--- src/rtl/led_scan_pkg.sv ---
// Shared constants and state encoding for the 8x8 LED column-scan controller.
package led_scan_pkg;
  localparam int NUM_COLS = 8;
  localparam int COL_W    = 3;
  localparam int ROW_W    = 8;

  typedef enum logic [1:0] {
    OFF,
    BLANKING,
    DRIVE
  } scan_state_t;

  function automatic int max2(input int a, input int b);
    return (a > b) ? a : b;
  endfunction
endpackage

--- src/rtl/led_scan_ctrl_if.sv ---
// Frame-buffer write/swap controls and column/row drive outputs of the scan controller.
interface led_scan_ctrl_if;
  import led_scan_pkg::*;

  logic             ENABLE;
  logic             WR_EN;
  logic [COL_W-1:0] WR_ADDR;
  logic [ROW_W-1:0] WR_DATA;
  logic             SWAP_REQ;
  logic             SWAP_ACK;
  logic             SWAP_PENDING;
  logic [COL_W-1:0] SELECT;
  logic [ROW_W-1:0] ROW;
  logic             FRAME_START;

  modport master (
    output ENABLE, WR_EN, WR_ADDR, WR_DATA, SWAP_REQ,
    input  SWAP_ACK, SWAP_PENDING, SELECT, ROW, FRAME_START
  );

  modport slave (
    input  ENABLE, WR_EN, WR_ADDR, WR_DATA, SWAP_REQ,
    output SWAP_ACK, SWAP_PENDING, SELECT, ROW, FRAME_START
  );
endinterface

--- src/rtl/scan_timer.sv ---
// Loadable down-counter; tc is high while the count sits at zero, where it holds.
module scan_timer #(
  parameter int W = 2
) (
  input  logic         clk,
  input  logic         reset,
  input  logic         load,
  input  logic [W-1:0] load_val,
  output logic         tc
);
  logic [W-1:0] cnt;

  always_ff @(posedge clk) begin
    if (reset) begin
      cnt <= '0;
    end else if (load) begin
      cnt <= load_val;
    end else if (cnt != '0) begin
      cnt <= cnt - W'(1);
    end
  end

  assign tc = (cnt == '0);
endmodule

--- src/rtl/led_scan_ctrl.sv ---
// 8x8 LED column scanner: blank gap then dwell per column, double-buffered frame data.
// All outputs registered; a swap request is applied at the frame boundary (or at once when idle).
module led_scan_ctrl
  import led_scan_pkg::*;
#(
  parameter int DWELL = 1000,
  parameter int BLANK = 2
) (
  input  logic            clk,
  input  logic            reset,
  led_scan_ctrl_if.slave  bus
);
  localparam int CNT_W = $clog2(max2(DWELL, BLANK));
  localparam logic [CNT_W-1:0] DWELL_LD = CNT_W'(DWELL - 1);
  localparam logic [CNT_W-1:0] BLANK_LD = CNT_W'(BLANK - 1);
  localparam logic [COL_W-1:0] LAST_COL = COL_W'(NUM_COLS - 1);

  scan_state_t      state_q, state_d;
  logic [COL_W-1:0] col_q, col_d;
  logic             fs_d;
  logic             tc;
  logic             load;
  logic [CNT_W-1:0] load_val;
  logic             front_q;
  logic             pending_q, pending_d;
  logic             swap_do;
  logic [ROW_W-1:0] mem [2][NUM_COLS];

  scan_timer #(.W(CNT_W)) u_timer (
    .clk      (clk),
    .reset    (reset),
    .load     (load),
    .load_val (load_val),
    .tc       (tc)
  );

  always_comb begin
    state_d = state_q;
    col_d   = col_q;
    fs_d    = 1'b0;
    if (!bus.ENABLE) begin
      state_d = OFF;
      col_d   = '0;
    end else begin
      case (state_q)
        OFF: begin
          state_d = BLANKING;
          col_d   = '0;
          fs_d    = 1'b1;
        end
        BLANKING: begin
          if (tc) state_d = DRIVE;
        end
        DRIVE: begin
          if (tc) begin
            state_d = BLANKING;
            col_d   = col_q + COL_W'(1);
            fs_d    = (col_q == LAST_COL);
          end
        end
        default: begin
          state_d = OFF;
          col_d   = '0;
        end
      endcase
    end

    // Swap only at the frame boundary, or right away while idle.
    swap_do   = ((state_q == DRIVE) && tc && (col_q == LAST_COL) && (pending_q || bus.SWAP_REQ))
              || ((state_q == OFF) && pending_q);
    pending_d = swap_do ? 1'b0 : (pending_q | bus.SWAP_REQ);

    load     = (state_d != state_q);
    load_val = (state_d == DRIVE)    ? DWELL_LD :
               (state_d == BLANKING) ? BLANK_LD : '0;
  end

  always_ff @(posedge clk) begin
    if (reset) begin
      state_q         <= OFF;
      col_q           <= '0;
      front_q         <= 1'b0;
      pending_q       <= 1'b0;
      bus.SELECT      <= '0;
      bus.ROW         <= '0;
      bus.SWAP_ACK    <= 1'b0;
      bus.FRAME_START <= 1'b0;
    end else begin
      state_q         <= state_d;
      col_q           <= col_d;
      pending_q       <= pending_d;
      if (swap_do) front_q <= ~front_q;
      bus.SELECT      <= col_d;
      // Front pointer never flips on a transition into DRIVE, so front_q is the right bank.
      bus.ROW         <= (state_d == DRIVE) ? mem[front_q][col_d] : '0;
      bus.SWAP_ACK    <= swap_do;
      bus.FRAME_START <= fs_d;
    end
  end

  // Writes land in the pre-swap back bank, which becomes front if a swap coincides.
  always_ff @(posedge clk) begin
    if (reset) begin
      for (int b = 0; b < 2; b++) begin
        for (int c = 0; c < NUM_COLS; c++) begin
          mem[b][c] <= '0;
        end
      end
    end else if (bus.WR_EN) begin
      mem[~front_q][bus.WR_ADDR] <= bus.WR_DATA;
    end
  end

  assign bus.SWAP_PENDING = pending_q;
endmodule

--- src/flat_wrapper.sv ---
// flat-port wrapper written by rule: the top's interface ports become plain ports
module led_scan_ctrl_flat import led_scan_pkg::*;
#(
  parameter int DWELL = 1000,
  parameter int BLANK = 2
)
  (clk, reset, bus_ENABLE, bus_WR_EN, bus_WR_ADDR, bus_WR_DATA, bus_SWAP_REQ, bus_SWAP_ACK, bus_SWAP_PENDING, bus_SELECT, bus_ROW, bus_FRAME_START);
  led_scan_ctrl_if bus_i ();
  input  logic clk;
  input  logic reset;
  input wire logic [$bits(bus_i.ENABLE)-1:0] bus_ENABLE;
  input wire logic [$bits(bus_i.WR_EN)-1:0] bus_WR_EN;
  input wire logic [$bits(bus_i.WR_ADDR)-1:0] bus_WR_ADDR;
  input wire logic [$bits(bus_i.WR_DATA)-1:0] bus_WR_DATA;
  input wire logic [$bits(bus_i.SWAP_REQ)-1:0] bus_SWAP_REQ;
  output wire logic [$bits(bus_i.SWAP_ACK)-1:0] bus_SWAP_ACK;
  output wire logic [$bits(bus_i.SWAP_PENDING)-1:0] bus_SWAP_PENDING;
  output wire logic [$bits(bus_i.SELECT)-1:0] bus_SELECT;
  output wire logic [$bits(bus_i.ROW)-1:0] bus_ROW;
  output wire logic [$bits(bus_i.FRAME_START)-1:0] bus_FRAME_START;
  assign bus_i.ENABLE = bus_ENABLE;
  assign bus_i.WR_EN = bus_WR_EN;
  assign bus_i.WR_ADDR = bus_WR_ADDR;
  assign bus_i.WR_DATA = bus_WR_DATA;
  assign bus_i.SWAP_REQ = bus_SWAP_REQ;
  assign bus_SWAP_ACK = bus_i.SWAP_ACK;
  assign bus_SWAP_PENDING = bus_i.SWAP_PENDING;
  assign bus_SELECT = bus_i.SELECT;
  assign bus_ROW = bus_i.ROW;
  assign bus_FRAME_START = bus_i.FRAME_START;
  led_scan_ctrl #(.DWELL(DWELL), .BLANK(BLANK)) u_core (.clk(clk), .reset(reset), .bus(bus_i));
endmodule
--- config.mk ---
export PLATFORM = ihp-sg13g2
export DESIGN_NAME = led_scan_ctrl_flat
export DESIGN_NICKNAME = d
export VERILOG_FILES = /design/src/rtl/led_scan_pkg.sv /design/src/rtl/led_scan_ctrl_if.sv /design/src/rtl/scan_timer.sv /design/src/rtl/led_scan_ctrl.sv /design/src/flat_wrapper.sv
export SDC_FILE = /design/constraint.sdc
export NUM_CORES = 1
export LEC_CHECK = 0
export ABC_AREA = 0
export BUFFER_PORTS_ARGS = -buffer_cell sg13g2_buf_2
export CAP_MARGIN = 20
export CORE_ASPECT_RATIO = 0.6
export CORE_UTILIZATION = 30
export CTS_CLUSTER_SIZE = 8
export DETAILED_ROUTE_END_ITERATION = 8
export GPL_TIMING_DRIVEN = 0
export SLEW_MARGIN = 20
export SYNTH_ARGS = -nofsm -noshare
export SYNTH_HDL_FRONTEND = slang
export SYNTH_SLANG_ARGS = --single-unit
export TNS_END_PERCENT = 30
--- constraint.sdc ---
create_clock -name clk -period 4.3 [get_ports clk]
set_input_delay 0.43 -clock clk [delete_from_list [all_inputs] [get_ports clk]]
set_output_delay 0.43 -clock clk [all_outputs]
set_load 0.01 [all_outputs]
---- Word-level counts from Yosys, hierarchy flattened ----
Memories as Yosys holds them, arrays and structs flattened. A register that Yosys moved wholly into a read port is not among the register bits.
Cells that the tools add are included.
storage, ports and cells
  input port bits ......................... 16
  output and inout bits ................... 14
  register bits ........................... 27
  logic and storage cells ................. 69
  memories ................................ 1
  RAM bits ................................ 128
cells by class
  $add $sub $neg .......................... 2
  equal/unequal tests ..................... 6
  reductions and logical operators ........ 15
  bitwise logic cells ..................... 6
  $lt $le $gt $ge ......................... 3
  muxes and demuxes ....................... 28
memories
  name        depth  width  rd ports  clocked after Yosys merged registers in  write ports  line                 source
  u_core.mem  2      64     1         1                                        2            led_scan_ctrl.sv:27  logic [ROW_W-1:0] mem [2][NUM_COLS];
operators with widths
  kind                                                number
  2-to-1 mux 64 bit                                   3
  OR reduction 64 bit                                 1
  2-to-1 mux 10 bit                                   3
  binary-select mux 8 bit (select 3 bit)              1
  demux 8 bit (select 3 bit)                          1
  2-to-1 mux 8 bit                                    3
  zero test 10 bit                                    1
  nonzero test 10 bit                                 1
  subtractor 10 x 1 -> 10 bit, second input constant  1
  2-to-1 mux 1 bit                                    9
  >= comparator 4 bit, second input constant          2
  NOT 3 -> 4 bit                                      2
  2-to-1 mux 2 bit                                    3
  2-to-1 mux 3 bit                                    2
  one-hot mux 2 bit (3 select lines)                  1
  one-hot mux 3 bit (2 select lines)                  1
  OR reduction 2 bit                                  3
  logical AND 1 bit                                   5
  == test 2 x 1 -> 1 bit, second input constant       2
  == test 2 bit, second input constant                2
  < comparator 4 x 1 -> 1 bit, second input constant  1
  adder 3 x 1 -> 3 bit, second input constant         1
  == test 3 bit, second input constant                1
  NOT 1 bit                                           3
  6 further kinds                                     7

---- Depth between registers and ports, before layout ----
Gate-level depths: netlist (run 1).
  word-level depth ........................ 8
  mapped depth ............................ 11
  depth with buffers taken out ............ 7

---- Hierarchy ----
Synthesis (run 1) repeated with hierarchy kept, for this count alone.
second synthesis, totals
  cells, all modules ...................... 683
  area total of the unflattened synthesis .. 14128.0 um2
by module, submodules not included
  module         sequential area each (um2)  times used  cells each  area an instance (um2)
  led_scan_ctrl  7152.4                      1           610         13014.0
  scan_timer     489.9                       1           73          1114.0

---- Worst setup path before layout (run 1) ----
OpenSTA, ideal clock, no wires.
  path kind ............................... input -> register
  start point ............................. input port bus_ENABLE
  end point ............................... register u_core.bus.ROW[0] (netlist name)
  data required time ...................... 4.181 ns
  slack ................................... 2.651 ns
  library setup time ...................... 0.119 ns
  stages .................................. 11
  path buffers ............................ 4
  arrival time ............................ 1.530 ns
  path through ............................ buf_8 -> nand3b_1 -> buf_4 -> nor4_1 -> a22oi_1 -> buf_2 -> buf_4 -> mux2_2 -> nand2_1 -> a221oi_1 -> nand2b_1
between the ends
  longest elaborated chain between the ends .. 5
  elaborated cells between the ends (all ways) .. 9
  those cells by class .................... eq/ne (1); mux (5); bitwise (2); reduce/logical (1)
ends and longest elaborated chain
  item                                                  line                 source
  from (decl)                                           flat_wrapper.sv:11   input wire logic [$bits(bus_i.ENABLE)-1:0] bus_ENABLE;
  2-to-1 mux 3 bit                                      led_scan_ctrl.sv:41  if (!bus.ENABLE) begin
  NOT 3 -> 4 bit (implied by the code)                  led_scan_ctrl.sv:95  bus.ROW <= (state_d == DRIVE) ? mem[front_q][col_d] : '0;
  binary-select mux 8 bit (select 3 bit)                led_scan_ctrl.sv:95
  2-to-1 mux 8 bit (implied by the code) (2 in series)  led_scan_ctrl.sv:95
Parallel ways exist; a longest one is shown, timed or not. The select of a mux whose other input is x is not followed.
A chain may end at the register's enable or synchronous reset.

---- Final worst setup path (run 1) ----
  start point ............................. input port bus_ENABLE
  end point ............................... register u_core.bus.ROW[0] (netlist name)
between the ends
  longest elaborated chain between the ends .. 5
  elaborated cells between the ends (all ways) .. 9
  those cells by class .................... eq/ne (1); mux (5); bitwise (2); reduce/logical (1)
ends and longest elaborated chain
  item                                                  line
  2-to-1 mux 3 bit                                      led_scan_ctrl.sv:41
  NOT 3 -> 4 bit (implied by the code)                  led_scan_ctrl.sv:95
  binary-select mux 8 bit (select 3 bit)                led_scan_ctrl.sv:95
  2-to-1 mux 8 bit (implied by the code) (2 in series)  led_scan_ctrl.sv:95
Parallel ways exist; a longest one is shown, timed or not. The select of a mux whose other input is x is not followed.

==> key figures, run 1 <==
Outcome
  • Result of the run: finished, violations left
  • Violated checks: max-fanout violations

Pwr
  • Switching fraction of total power: 0.169
  • Sequential share of power: 0.449
  • Part of the total power dissipated in the clock network: 0.489
  • Maximum resistive drop on vdd: 3670 uV
  • Power density over cell area: 258 mW/mm2
  • Net Sw Power: 776 uW
  • Combinational cell fraction of total power: 0.062
  • Standby leakage power: 1830 nW
  • Cell-internal power: 3.82 mW

Detailed routing
  • Routed wirelength normalized by instance count: 33.0 um
  • Total Routed Length: 32.2 mm
  • Starting DRC count in detailed routing: 222
  • Detailed-routed wire length on Metal4: 964 um
  • Highest routed layer: Metal5
  • Count of TritonRoute iterations in the first routing pass: 4
  • Via density per instance: 6.03
  • Post-route DRC violation count: 0
  • Detailed-routed wire length on Metal3: 17.7 mm
  • Count of antenna-violating nets left after detailed routing: 0
  • Vias post-DR: 5869
  • Metal2 Routed Length: 13.3 mm

Logic synthesis
  • Synth top area cells: dfrbpq_1, mux2_1, o21ai_1, nand3_1, mux4_1
  • Count of yosys warnings during synthesis: 1
  • Compound-Gate Fraction of Synth Area: 0.105
  • Mean instance size in the synthesized netlist: 20.0 um2
  • Synth Register Bits: 156
  • Top-area cell type share of the netlist area: 0.549
  • Post-synth cell types: 39
  • Area share of xor/xnor cells in the synthesized design: 0.00625
  • Largest area contributor in the synthesized netlist: dfrbpq_1
  • Netlist area before placement: 0.0139 mm2
  • Share of synthesized area spent on multiplexers: 0.141
  • Dominant combinational cell family by area after synthesis: simple AND/OR/NAND/NOR gates
  • Post-synthesis sequential area ratio: 0.549
  • Synth cell count leaders: dfrbpq_1, o21ai_1, nand3_1
  • Cell count after synthesis: 697
  • Top flip-flop cell by instance count after synthesis: dfrbpq_1
  • Most used standard cell by instance count after synthesis: dfrbpq_1
  • Synthesized-area fraction occupied by and/or/nand/nor cells: 0.143

Floorplanning
  • Overall die width: 313 um
  • Tap Count: 0
  • Die Height: 202 um
  • Die outline area: 0.0632 mm2
  • Number of core rows: 43
  • Number of primary I/O pins: 30
  • Initial Utilization: 0.309
  • Core area: 0.0451 mm2

Worst setup path
  • Worst setup path category: primary input to flop
  • CP endpoint kind: flop
  • Biggest fanout along the worst timing path: 8
  • Startpoint types: primary input
  • Cell depth of the worst flop-to-flop path: 10
  • Required arrival time at the worst endpoint: 4.45 ns
  • Endpoint arrival time on the critical path: 2.45 ns

Clock tree
  • Setup fix buffers added after clock tree synthesis: 0
  • Cells resized by post-CTS repair: 0
  • Clock Path Buffers: 3
  • CTS sink cnt: 156
  • Maximum level of the CTS H-tree: 5
  • Clock latency at the later pin of the worst-skew pair: 0.29 ns
  • CTS tree: done
  • Clock buffer count from CTS: 49
  • Hold buffer count at CTS: 0
  • Clock slew at reported path FFs: 0.02 ns
  • Root Buffer: buf_16

Job
  • Maximum Capacitance Violations: 0

Cells and area
  • Util after Layout: 0.396
  • Fraction of final layout cells sized beyond drive strength 1: 0.121
  • Final #Nets: 988
  • N_diodes: 0
  • Syn-to-layout area delta: 28.1%
  • Filler cells: 2710

Global route
  • Initial antenna violation count: 0
  • Vias in the first global route: 6138
  • Overall track demand over capacity in global routing: 0.0670
  • Global-route wire length before repair: 47.0 mm
  • Maximum number of pins on one net before global-route repair: 17
  • Overflow left after global routing: 0

Timing
  • Max-slew violation total from the final report: 0
  • Final Hold Viols: 0
  • Maximum frequency from static timing analysis: 436 MHz
  • Worst Tran Pin Value: 0.432 ns
  • Clock skew: 0.00381 ns
  • Sum of negative setup slack: 0 ns
  • Clock period minus worst slack: 2.29 ns
  • Rel. slew slack: 0.828
  • Setup-failing EPs final: 0
  • Unrepaired setup endpoints after global routing: no
  • Period utilisation layout: 0.533
  • Number of max-fanout violations in the final report: 1

Placed design
  • Half-perimeter wire length after placement: 24.6 mm
  • Final weighted congestion in routability-driven placement: 0.455
  • IO buf count: 27

Worst hold path
  • Worst hold path type: flop to flop
  • Instance count along the most critical hold path: 2
-- placed cells by master, fill, tap and decap left out, types with 19 or more instances in the layout --
| cell type | instances |
|---|---|
| nor2_1 | 21 |
| mux2_1 | 65 |
| o21ai_1 | 98 |
| buf_16 | 49 |
| nand2b_1 | 20 |
| nand3_1 | 83 |
| tiehi | 156 |
| buf_1 | 89 |
| nand2_1 | 33 |
| and2_1 | 19 |
| buf_2 | 31 |
| dfrbpq_1 | 156 |
-- cell families after synthesis --
family          after synthesis
buf+inv                      78
simple gates                219
other cells                   1
mux                          90
flops                       156
xor+xnor                      6
compound gates              147
-- path summary, 6_finish.rpt --
kind / startpoint / endpoint / slack [ns]
setup / recovery: bus_ENABLE / u_core.bus.ROW[0] / 2.01
hold / removal: u_core.mem[0][61] / u_core.mem[0][61] / 0.29
setup reg to reg: u_core.u_timer.cnt[4] / u_core.bus.ROW[1] / 2.01
hold reg to reg: u_core.mem[0][61] / u_core.mem[0][61] / 0.29
-- worst max-delay path, stage by stage --
cell and delay, ns:
buf_8 0.05, buf_1 0.15, nand3b_1 0.16, buf_4 0.12, buf_1 0.13, nor4_1 0.13
a22oi_1 0.09, buf_2 0.16, buf_4 0.12, buf_1 0.19, and2_1 0.15, a221oi_1 0.25
a221oi_1 0.18, nand2b_1 0.14
-- power by group through the flow --
stage	Combinational (mW)	Sequential, mW	Clock, mW
finish	0.286	2.06	2.25
CTS	0.281	2.06	2.25
floorplan	0.208	2.07	0
global route	0.309	2.07	2.33
detailed placement	0.279	2.08	0
global placement	0.268	2.08	0
-- metal layers --
metal / GRT usage / up-vias
Metal5: 0 / -
Metal4: 0 / 8
Metal3: 0.137 / 129
Metal2: 0.130 / 2687
Metal1: - / 3045
-- sequential cells by signal (all words and copies together), names as in the netlist, named ones only --
signal and cells:
u_core.bus.SWAP_PENDING 1, u_core.mem 128, u_core.front_q 1, u_core.u_timer.cnt 10, u_core.bus.FRAME_START 1, u_core.state_q 2, u_core.bus.SWAP_ACK 1, u_core.bus.ROW 8
u_core.bus.SELECT 3
-- stage by stage --
| stage | hold slack (ns) | total power, mW | setup slack, ns | instance area (um2) | cells |
|---|---|---|---|---|---|
| 6_report | 0.286 | 4.60 | 2.01 | 17800 | 974 |
| 2_1_floorplan | 0.266 | 2.28 | 2.65 | 15100 | 852 |
| 3_3_place_gp | 0.277 | 2.34 | 2.21 | 15300 | 879 |
| 4_1_cts | 0.287 | 4.60 | 2.03 | 17800 | 974 |
| 3_5_place_dp | 0.282 | 2.36 | 1.73 | 15600 | 921 |
| 5_1_grt | 0.302 | 4.70 | 1.84 | 17800 | 974 |
-- layout make-up --
class                   instances  area, um2  share of cell area
clock inverters                 4       21.8             0.00122
multi-input cells             462       5510               0.309
flip-flops and latches        156       7640               0.428
repair buffers                 69        550              0.0308
plain buffers                  67        700              0.0392
inverters                      11       67.1             0.00376
tie cells                     156       1130              0.0634
clock buffers                  49       2220               0.125
(Power assumes the default switching activity.)
==> run 2: changes to the inputs <==
==> constraint.sdc (replaced) <==
create_clock -name clk -period 2.2 [get_ports clk]
set_input_delay 0.22 -clock clk [delete_from_list [all_inputs] [get_ports clk]]
set_output_delay 0.22 -clock clk [all_outputs]
set_load 0.01 [all_outputs]
==> run 2 against run 1 <==
The run still ends with max-fanout violations unresolved. Sequential share of layout area decreased by 0.17 points. Count of clock-buffer cells in the layout is the same. Wire length increased by 0.42%. Worst hold slack got worse by 0.13 ns. Global-route usage about the same. Flip-flop and latch count stayed put. Final area is 0.42% higher. First-iteration DRC count is the same. Register-to-register slack got worse by 1.9 ns. Die area stayed put.
==> key figures, run 2 (same netlist as run 1, synthesis figures left out) <==
Detailed routing
  • Vias post-DR: 5945 (was 5869)
  • Post-route DRC violation count: 0 (unchanged)
  • Total Routed Length: 32.3 mm (was 32.2 mm)
  • Routed wirelength normalized by instance count: 32.9 um (was 33.0 um)
  • Via density per instance: 6.05 (was 6.03)
  • Detailed-routed wire length on Metal4: 876 um (was 964 um)
  • Starting DRC count in detailed routing: 222 (unchanged)
  • Metal2 Routed Length: 13.5 mm (was 13.3 mm)
  • Count of antenna-violating nets left after detailed routing: 0 (unchanged)
  • Detailed-routed wire length on Metal3: 17.9 mm (was 17.7 mm)
  • Count of TritonRoute iterations in the first routing pass: 4 (unchanged)

Worst setup path
  • Worst setup path category: flop to flop (was primary input to flop)
  • Biggest fanout along the worst timing path: 8 (unchanged)
  • Endpoint arrival time on the critical path: 2.22 ns (was 2.45 ns)
  • Cell depth of the worst flop-to-flop path: 14 (was 10)
  • Critical path startpoint: u_core.state_q[1] (was bus_ENABLE)
  • Reg-to-reg critical path startpoint: u_core.state_q[1] (was u_core.u_timer.cnt[4])
  • CP endpoint kind: flop (unchanged)
  • Critical Path Sink: u_core.bus.ROW[2] (was u_core.bus.ROW[0])
  • Worst r2r dst: u_core.bus.ROW[2] (was u_core.bus.ROW[1])
  • Reg-to-reg slack, setup: 0.13 ns (was 2.01 ns)
  • Startpoint types: flop (was primary input)
  • Required arrival time at the worst endpoint: 2.35 ns (was 4.45 ns)

Pwr
  • Cell-internal power: 7.48 mW (was 3.82 mW)
  • Combinational cell fraction of total power: 0.064 (was 0.062)
  • Sequential share of power: 0.448 (was 0.449)
  • Net Sw Power: 1.52 mW (was 776 uW)
  • Part of the total power dissipated in the clock network: 0.488 (was 0.489)
  • Standby leakage power: 1830 nW (about the same)
  • Power density over cell area: 502 mW/mm2 (was 258 mW/mm2)
  • Maximum resistive drop on vdd: 7180 uV (was 3670 uV)
  • Switching fraction of total power: 0.169 (about the same)

Clock tree
  • Clock slew at reported path FFs: 0.02 ns (about the same)
  • Hold buffer count at CTS: 0 (unchanged)
  • Root Buffer: buf_16 (unchanged)
  • Clock buffer count from CTS: 49 (unchanged)
  • Maximum level of the CTS H-tree: 5 (unchanged)
  • CTS tree: done (unchanged)
  • CTS sink cnt: 156 (unchanged)
  • Clock Path Buffers: 3 (unchanged)
  • Clock latency at the later pin of the worst-skew pair: 0.29 ns (about the same)

Cells and area
  • Most common cell after layout, fill and taps aside: tiehi
  • Number of standard cells in the layout, taps in and fillers out: 982 (was 974)
  • N_diodes: 0 (unchanged)
  • Register with the most flip-flops: u_core.mem (unchanged)
  • Max FFs per register: 128 (unchanged)
  • Syn-to-layout area delta: 28.7% (was 28.1%)
  • Final #Nets: 996 (was 988)
  • Biggest regs: u_core.mem (128), u_core.u_timer.cnt (10), u_core.bus.ROW (8) (unchanged)
  • Util after Layout: 0.397 (was 0.396)
  • Commonest cells after routing, fill and taps aside: tiehi, dfrbpq_1, o21ai_1 (was dfrbpq_1, tiehi, o21ai_1)
  • Fraction of final layout cells sized beyond drive strength 1: 0.126 (was 0.121)

Floorplanning
  • Overall die width: 313 um (unchanged)
  • Number of core rows: 43 (unchanged)
  • Die outline area: 0.0632 mm2 (unchanged)
  • Core area: 0.0451 mm2 (unchanged)
  • Die Height: 202 um (unchanged)
  • Number of primary I/O pins: 30 (unchanged)
  • Initial Utilization: 0.309 (unchanged)
  • Tap Count: 0 (unchanged)

Placed design
  • IO buf count: 27 (unchanged)
  • Half-perimeter wire length after placement: 24.6 mm (unchanged)
  • Final weighted congestion in routability-driven placement: 0.455 (unchanged)
  • Placed Cells incl. Taps: 921 (unchanged)

Worst hold path
  • Worst hold path type: primary input to flop (was flop to flop)
  • Hold path startpoint: bus_SWAP_REQ (was u_core.mem[0][61])

Global route
  • Global-route wire length before repair: 47.2 mm (was 47.0 mm)
  • Vias in the first global route: 6158 (was 6138)
  • Initial antenna violation count: 0 (unchanged)
  • Overall track demand over capacity in global routing: 0.0673 (was 0.0670)
  • Maximum number of pins on one net before global-route repair: 17 (unchanged)
  • Overflow left after global routing: 0 (unchanged)

Outcome
  • Result of the run: finished, violations left (unchanged)
  • Violated checks: max-fanout violations (unchanged)

Timing
  • Final Hold Viols: 0 (unchanged)
  • Setup-failing EPs final: 0 (unchanged)
  • Period utilisation layout: 0.942
  • Max-slew violation total from the final report: 0 (unchanged)
  • Number of max-fanout violations in the final report: 1 (unchanged)
  • Unrepaired setup endpoints after global routing: no (unchanged)
  • Clock period minus worst slack: 2.07 ns
  • Rel. slew slack: 0.828 (about the same)
  • Maximum frequency from static timing analysis: 483 MHz
  • Worst Tran Pin Value: 0.432 ns (about the same)
  • Clock skew: 0.00251 ns (was 0.00381 ns)

Job
  • Maximum Capacitance Violations: 0 (unchanged)
run 2: how the worst min path moves through the flow:
| stage | slack, ns | depth (start not counted) | end |
|---|---|---|---|
| 6_report | 0.15 | 3 | u_core.bus.SWAP_PENDING |
| 5_1_grt | 0.14 | 3 | u_core.mem[0][14] |
| 4_1_cts | 0.13 | 3 | u_core.bus.SWAP_PENDING |
| 3_5_place_dp | 0.28 | 2 | u_core.mem[0][24] |
| 3_3_place_gp | 0.28 | 2 | u_core.mem[0][40] |
| 2_1_floorplan | 0.27 | 2 | u_core.mem[0][40] |
run 2: worst max-delay path: stages, from the launching register on:
cell and delay [ns]:
dfrbpq_2 0.22, nand3b_1 0.13, buf_1 0.10, buf_1 0.06, buf_1 0.06, buf_1 0.06, a21oi_1 0.09, a22oi_1 0.09
buf_4 0.12, buf_8 0.09, buf_1 0.18, and2_1 0.13, a221oi_1 0.26, a221oi_1 0.18, nand2b_1 0.16
run 2: area by class of cell:
| cell class | count | area, um2 |
|---|---|---|
| sequential | 156 | 7640 |
| multi-input combinational | 462 | 5510 |
| tie | 156 | 1130 |
| clock inverter | 4 | 21.8 |
| buffer | 66 | 699 |
| fill | 2709 | 27200 |
| inverter | 11 | 67.1 |
| timing repair buffer | 78 | 624 |
| clock buffer | 49 | 2220 |
run 2: per-layer routing:
metal,up-vias,share of wire,track usage
Metal1,3060,-,-
Metal5,-,0.0011,0
Metal3,135,0.55,0.137
Metal2,2746,0.42,0.131
Metal4,4,0.027,0
run 2: stage by stage:
stage	cell area, um2	power (mW)	setup TNS (ns)	worst slack [ns]	hold WS, ns
2_1_floorplan	15100	4.45	0	0.713	0.266
3_3_place_gp	15300	4.58	0	0.196	0.277
3_5_place_dp	15600	4.61	-0.816	-0.161	0.282
4_1_cts	17900	9.01	0	0.0141	0.130
5_1_grt	17900	9.22	0	0.0383	0.144
6_report	17900	9.00	0	0.128	0.154
run 2: power groups by stage:
stage               combinational (mW)  sequential [mW]  clock [mW]
global placement                 0.524             4.06           0
CTS                              0.565             4.04        4.41
global route                     0.625             4.04        4.55
detailed placement               0.545             4.06           0
finish                           0.577             4.04        4.39
floorplan                        0.407             4.04           0
run 2: timing repair:
action,CTS,global route
pin swaps,3,3
gates resized for setup,1,4
setup buffers,5,4
gates cloned,0,0
endpoints found under the setup margin,6,8
==> run 3: changes to the inputs <==
--- a/config.mk
+++ b/config.mk
@@ -6,12 +6,12 @@
 export NUM_CORES = 1
 export LEC_CHECK = 0
 export ABC_AREA = 0
-export BUFFER_PORTS_ARGS = -buffer_cell sg13g2_buf_2
 export CAP_MARGIN = 20
 export CORE_ASPECT_RATIO = 0.6
 export CORE_UTILIZATION = 30
 export CTS_CLUSTER_SIZE = 8
 export DETAILED_ROUTE_END_ITERATION = 8
+export DONT_BUFFER_PORTS = 1
 export GPL_TIMING_DRIVEN = 0
 export SLEW_MARGIN = 20
 export SYNTH_ARGS = -nofsm -noshare
==> run 3 against run 2 <==
The flow still finishes with violations (max-fanout violations). Sequential power hardly changed. Via count down 3.1%. Global-route usage decreased by 0.16 points. Largest power group unchanged. Utilization fell by 0.61 points. Power down 0.27%. Critical path depth shrank 2. Worst hold slack got worse by 0.073 ns. Register-to-register slack got worse by 0.03 ns. Sequential share of layout area is 0.66 points higher. Cell count fell by 3.3%. Count of clock-buffer cells in the layout unchanged. Critical path type unchanged.
==> key figures, run 3 (same netlist as run 1, synthesis figures left out) <==
Global route
  • Overall track demand over capacity in global routing: 0.0657 (was 0.0673)
  • Overflow left after global routing: 0 (unchanged)
  • Global-route wire length before repair: 46.0 mm (was 47.2 mm)
  • Maximum number of pins on one net before global-route repair: 17 (unchanged)
  • Vias in the first global route: 6108 (was 6158)
  • Initial antenna violation count: 0 (unchanged)

Floorplanning
  • Initial Utilization: 0.309 (unchanged)
  • Tap Count: 0 (unchanged)
  • Die outline area: 0.0632 mm2 (unchanged)
  • Number of core rows: 43 (unchanged)
  • Die Height: 202 um (unchanged)
  • Overall die width: 313 um (unchanged)
  • Number of primary I/O pins: 30 (unchanged)
  • Core area: 0.0451 mm2 (unchanged)

Worst setup path
  • Most common cell type on the critical path: buf_2 (was buf_1)
  • Required arrival time at the worst endpoint: 2.34 ns (was 2.35 ns)
  • Reg-to-reg critical path startpoint: u_core.state_q[1] (unchanged)
  • Cell depth of the worst flop-to-flop path: 12 (was 14)
  • Top delay family on crit path: buffers and inverters (unchanged)
  • Worst stage delay on the critical path: 0.26 ns (about the same)
  • Worst setup path category: flop to flop (unchanged)
  • Reg-to-reg slack, setup: 0.10 ns (was 0.13 ns)
  • Endpoint arrival time on the critical path: 2.24 ns (was 2.22 ns)
  • Worst r2r dst: u_core.bus.ROW[2] (unchanged)
  • Slowest library cell on the worst path: a221oi_1 (unchanged)
  • Chain of cells forming the critical path: nand3b_1, buf_4, buf_2, nor4_2, a22oi_1, buf_2, buf_8, buf_2, and2_1, a221oi_1, a221oi_1, nand2b_1 (was nand3b_1, buf_1, buf_1, buf_1, buf_1, a21oi_1, a22oi_1, buf_4, buf_8, buf_1, and2_1, a221oi_1, a221oi_1, nand2b_1)
  • Crit path buffers/inverters: 5 (was 7)
  • Startpoint types: flop (unchanged)
  • CP endpoint kind: flop (unchanged)
  • Biggest fanout along the worst timing path: 8 (unchanged)

Timing
  • Setup-failing EPs final: 0 (unchanged)
  • Period utilisation layout: 0.953 (was 0.942)
  • Rel. slew slack: 0.833 (was 0.828)
  • Clock skew: 0.00331 ns (was 0.00251 ns)
  • Number of max-fanout violations in the final report: 1 (unchanged)
  • Final-layout worst hold slack: 0.0808 ns (was 0.154 ns)
  • Clock period minus worst slack: 2.10 ns (was 2.07 ns)
  • Worst Tran Pin Value: 0.419 ns (was 0.432 ns)
  • Unrepaired setup endpoints after global routing: no (unchanged)
  • Sum of negative setup slack: 0 ns (unchanged)
  • Max-slew violation total from the final report: 0 (unchanged)
  • Maximum frequency from static timing analysis: 477 MHz (was 483 MHz)
  • Final Hold Viols: 0 (unchanged)

Clock tree
  • CTS sink cnt: 156 (unchanged)
  • Clock slew at reported path FFs: 0.02 ns (about the same)
  • Clock Path Buffers: 3 (unchanged)
  • Hold buffer count at CTS: 0 (unchanged)
  • Root Buffer: buf_16 (unchanged)
  • Clock buffer count from CTS: 49 (unchanged)
  • Clock latency at the later pin of the worst-skew pair: 0.29 ns (about the same)
  • Maximum level of the CTS H-tree: 5 (unchanged)
  • CTS tree: done (unchanged)

Worst hold path
  • Instance count along the most critical hold path: 2 (was 3)
  • Worst hold path type: primary input to flop (unchanged)
  • Hold path startpoint: bus_SWAP_REQ (unchanged)
  • Worst Hold End: u_core.bus.SWAP_PENDING (unchanged)

Outcome
  • Result of the run: finished, violations left (unchanged)
  • Violated checks: max-fanout violations (unchanged)

Detailed routing
  • Metal2 Routed Length: 13.0 mm (was 13.5 mm)
  • Detailed-routed wire length on Metal3: 17.7 mm (was 17.9 mm)
  • Detailed-routed wire length on Metal4: 645 um (was 876 um)
  • Routed wirelength normalized by instance count: 33.0 um (was 32.9 um)
  • Count of TritonRoute iterations in the first routing pass: 6 (was 4)
  • Count of antenna-violating nets left after detailed routing: 0 (unchanged)
  • Total Routed Length: 31.4 mm (was 32.3 mm)
  • Via density per instance: 6.07 (was 6.05)
  • Vias post-DR: 5762 (was 5945)
  • Starting DRC count in detailed routing: 331 (was 222)
  • Post-route DRC violation count: 0 (unchanged)

Pwr
  • Standby leakage power: 1840 nW (was 1830 nW)
  • Power density over cell area: 509 mW/mm2 (was 502 mW/mm2)
  • Total power of the final layout: 8.98 mW (was 9.00 mW)
  • Maximum resistive drop on vdd: 4050 uV (was 7180 uV)

Cells and area
  • Commonest cells after routing, fill and taps aside: dfrbpq_1, tiehi, o21ai_1 (was tiehi, dfrbpq_1, o21ai_1)
  • Biggest regs: u_core.mem (128), u_core.u_timer.cnt (10), u_core.bus.ROW (8) (unchanged)
  • Fraction of final layout cells sized beyond drive strength 1: 0.103 (was 0.126)
  • Final #Nets: 964 (was 996)
  • Register with the most flip-flops: u_core.mem (unchanged)
  • Design Area, Final: 0.0176 mm2 (was 0.0179 mm2)
  • Max FFs per register: 128 (unchanged)
  • Syn-to-layout area delta: 26.7% (was 28.7%)
  • Util after Layout: 0.391 (was 0.397)
  • N_diodes: 0 (unchanged)

Placed design
  • IO buf count: 0 (was 27)
  • Final weighted congestion in routability-driven placement: 0.448 (was 0.455)
  • Half-perimeter wire length after placement: 24.3 mm (was 24.6 mm)
  • Area of placed instances: 0.0154 mm2 (was 0.0156 mm2)

Job
  • Maximum Capacitance Violations: 0 (unchanged)
-- run 3: changes by cell type in the layout (fill, tap and decap cells not counted) --
cell | previous run | this run
buf_4 | 7 | 6
nor4_2 | 2 | 3
dfrbpq_1 | 155 | 156
nor4_1 | 2 | 1
buf_2 | 35 | 10
buf_1 | 92 | 86
dfrbpq_2 | 1 | 0
-- run 3: how the worst max path moves through the flow --
| stage | from | endpoint | slack, ns | cells past startpoint |
|---|---|---|---|---|
| 6_report | u_core.state_q[1] | u_core.bus.ROW[2] | 0.10 | 12 |
| 3_5_place_dp | bus_ENABLE | u_core.bus.ROW[7] | -0.20 | 14 |
| 3_3_place_gp | u_core.u_timer.cnt[0] | u_core.bus.ROW[2] | 0.18 | 9 |
| 2_1_floorplan | u_core.u_timer.cnt[0] | u_core.bus.ROW[0] | 0.71 | 8 |
| 4_1_cts | u_core.state_q[1] | u_core.bus.ROW[0] | 0.003 | 13 |
| 5_1_grt | u_core.state_q[1] | u_core.bus.ROW[0] | 0.01 | 12 |
-- run 3: where the power goes --
part / internal, mW / total, mW / switching (mW)
clock: 3.23 / 4.39 / 1.16
combinational: 0.253 / 0.548 / 0.295
sequential: 3.98 / 4.04 / 0.0542
-- run 3: final cells by class --
class | instances | area (um2)
Clock inverter | 4 | 21.8
Sequential cell | 156 | 7640
Inverter | 11 | 67.1
Fill cell | 2700 | 27500
Tie cell | 156 | 1130
Buffer | 66 | 693
Timing Repair Buffer | 46 | 345
Clock buffer | 49 | 2220
Multi-Input combinational cell | 462 | 5520
-- run 3: stage by stage --
stage / worst slack, ns / instances
after floorplan: 0.713 / 852
after global placement: 0.181 / 852
after detailed placement: -0.200 / 894
after CTS: 0.00252 / 950
after global routing: 0.0125 / 950
final: 0.103 / 950
-- run 3: repair_timing --
| item | CTS | global route |
|---|---|---|
| endpoints found under the setup margin | 7 | 8 |
| gates resized for setup | 2 | 4 |
| pin swaps | 5 | 5 |
| setup buffers | 3 | 1 |
-- run 3: layer usage --
layer / global-route usage / share of wire
Metal2: 0.123 / 0.41
Metal3: 0.137 / 0.56
Metal4: 0 / 0.021
Metal5: 0 / 0.0025
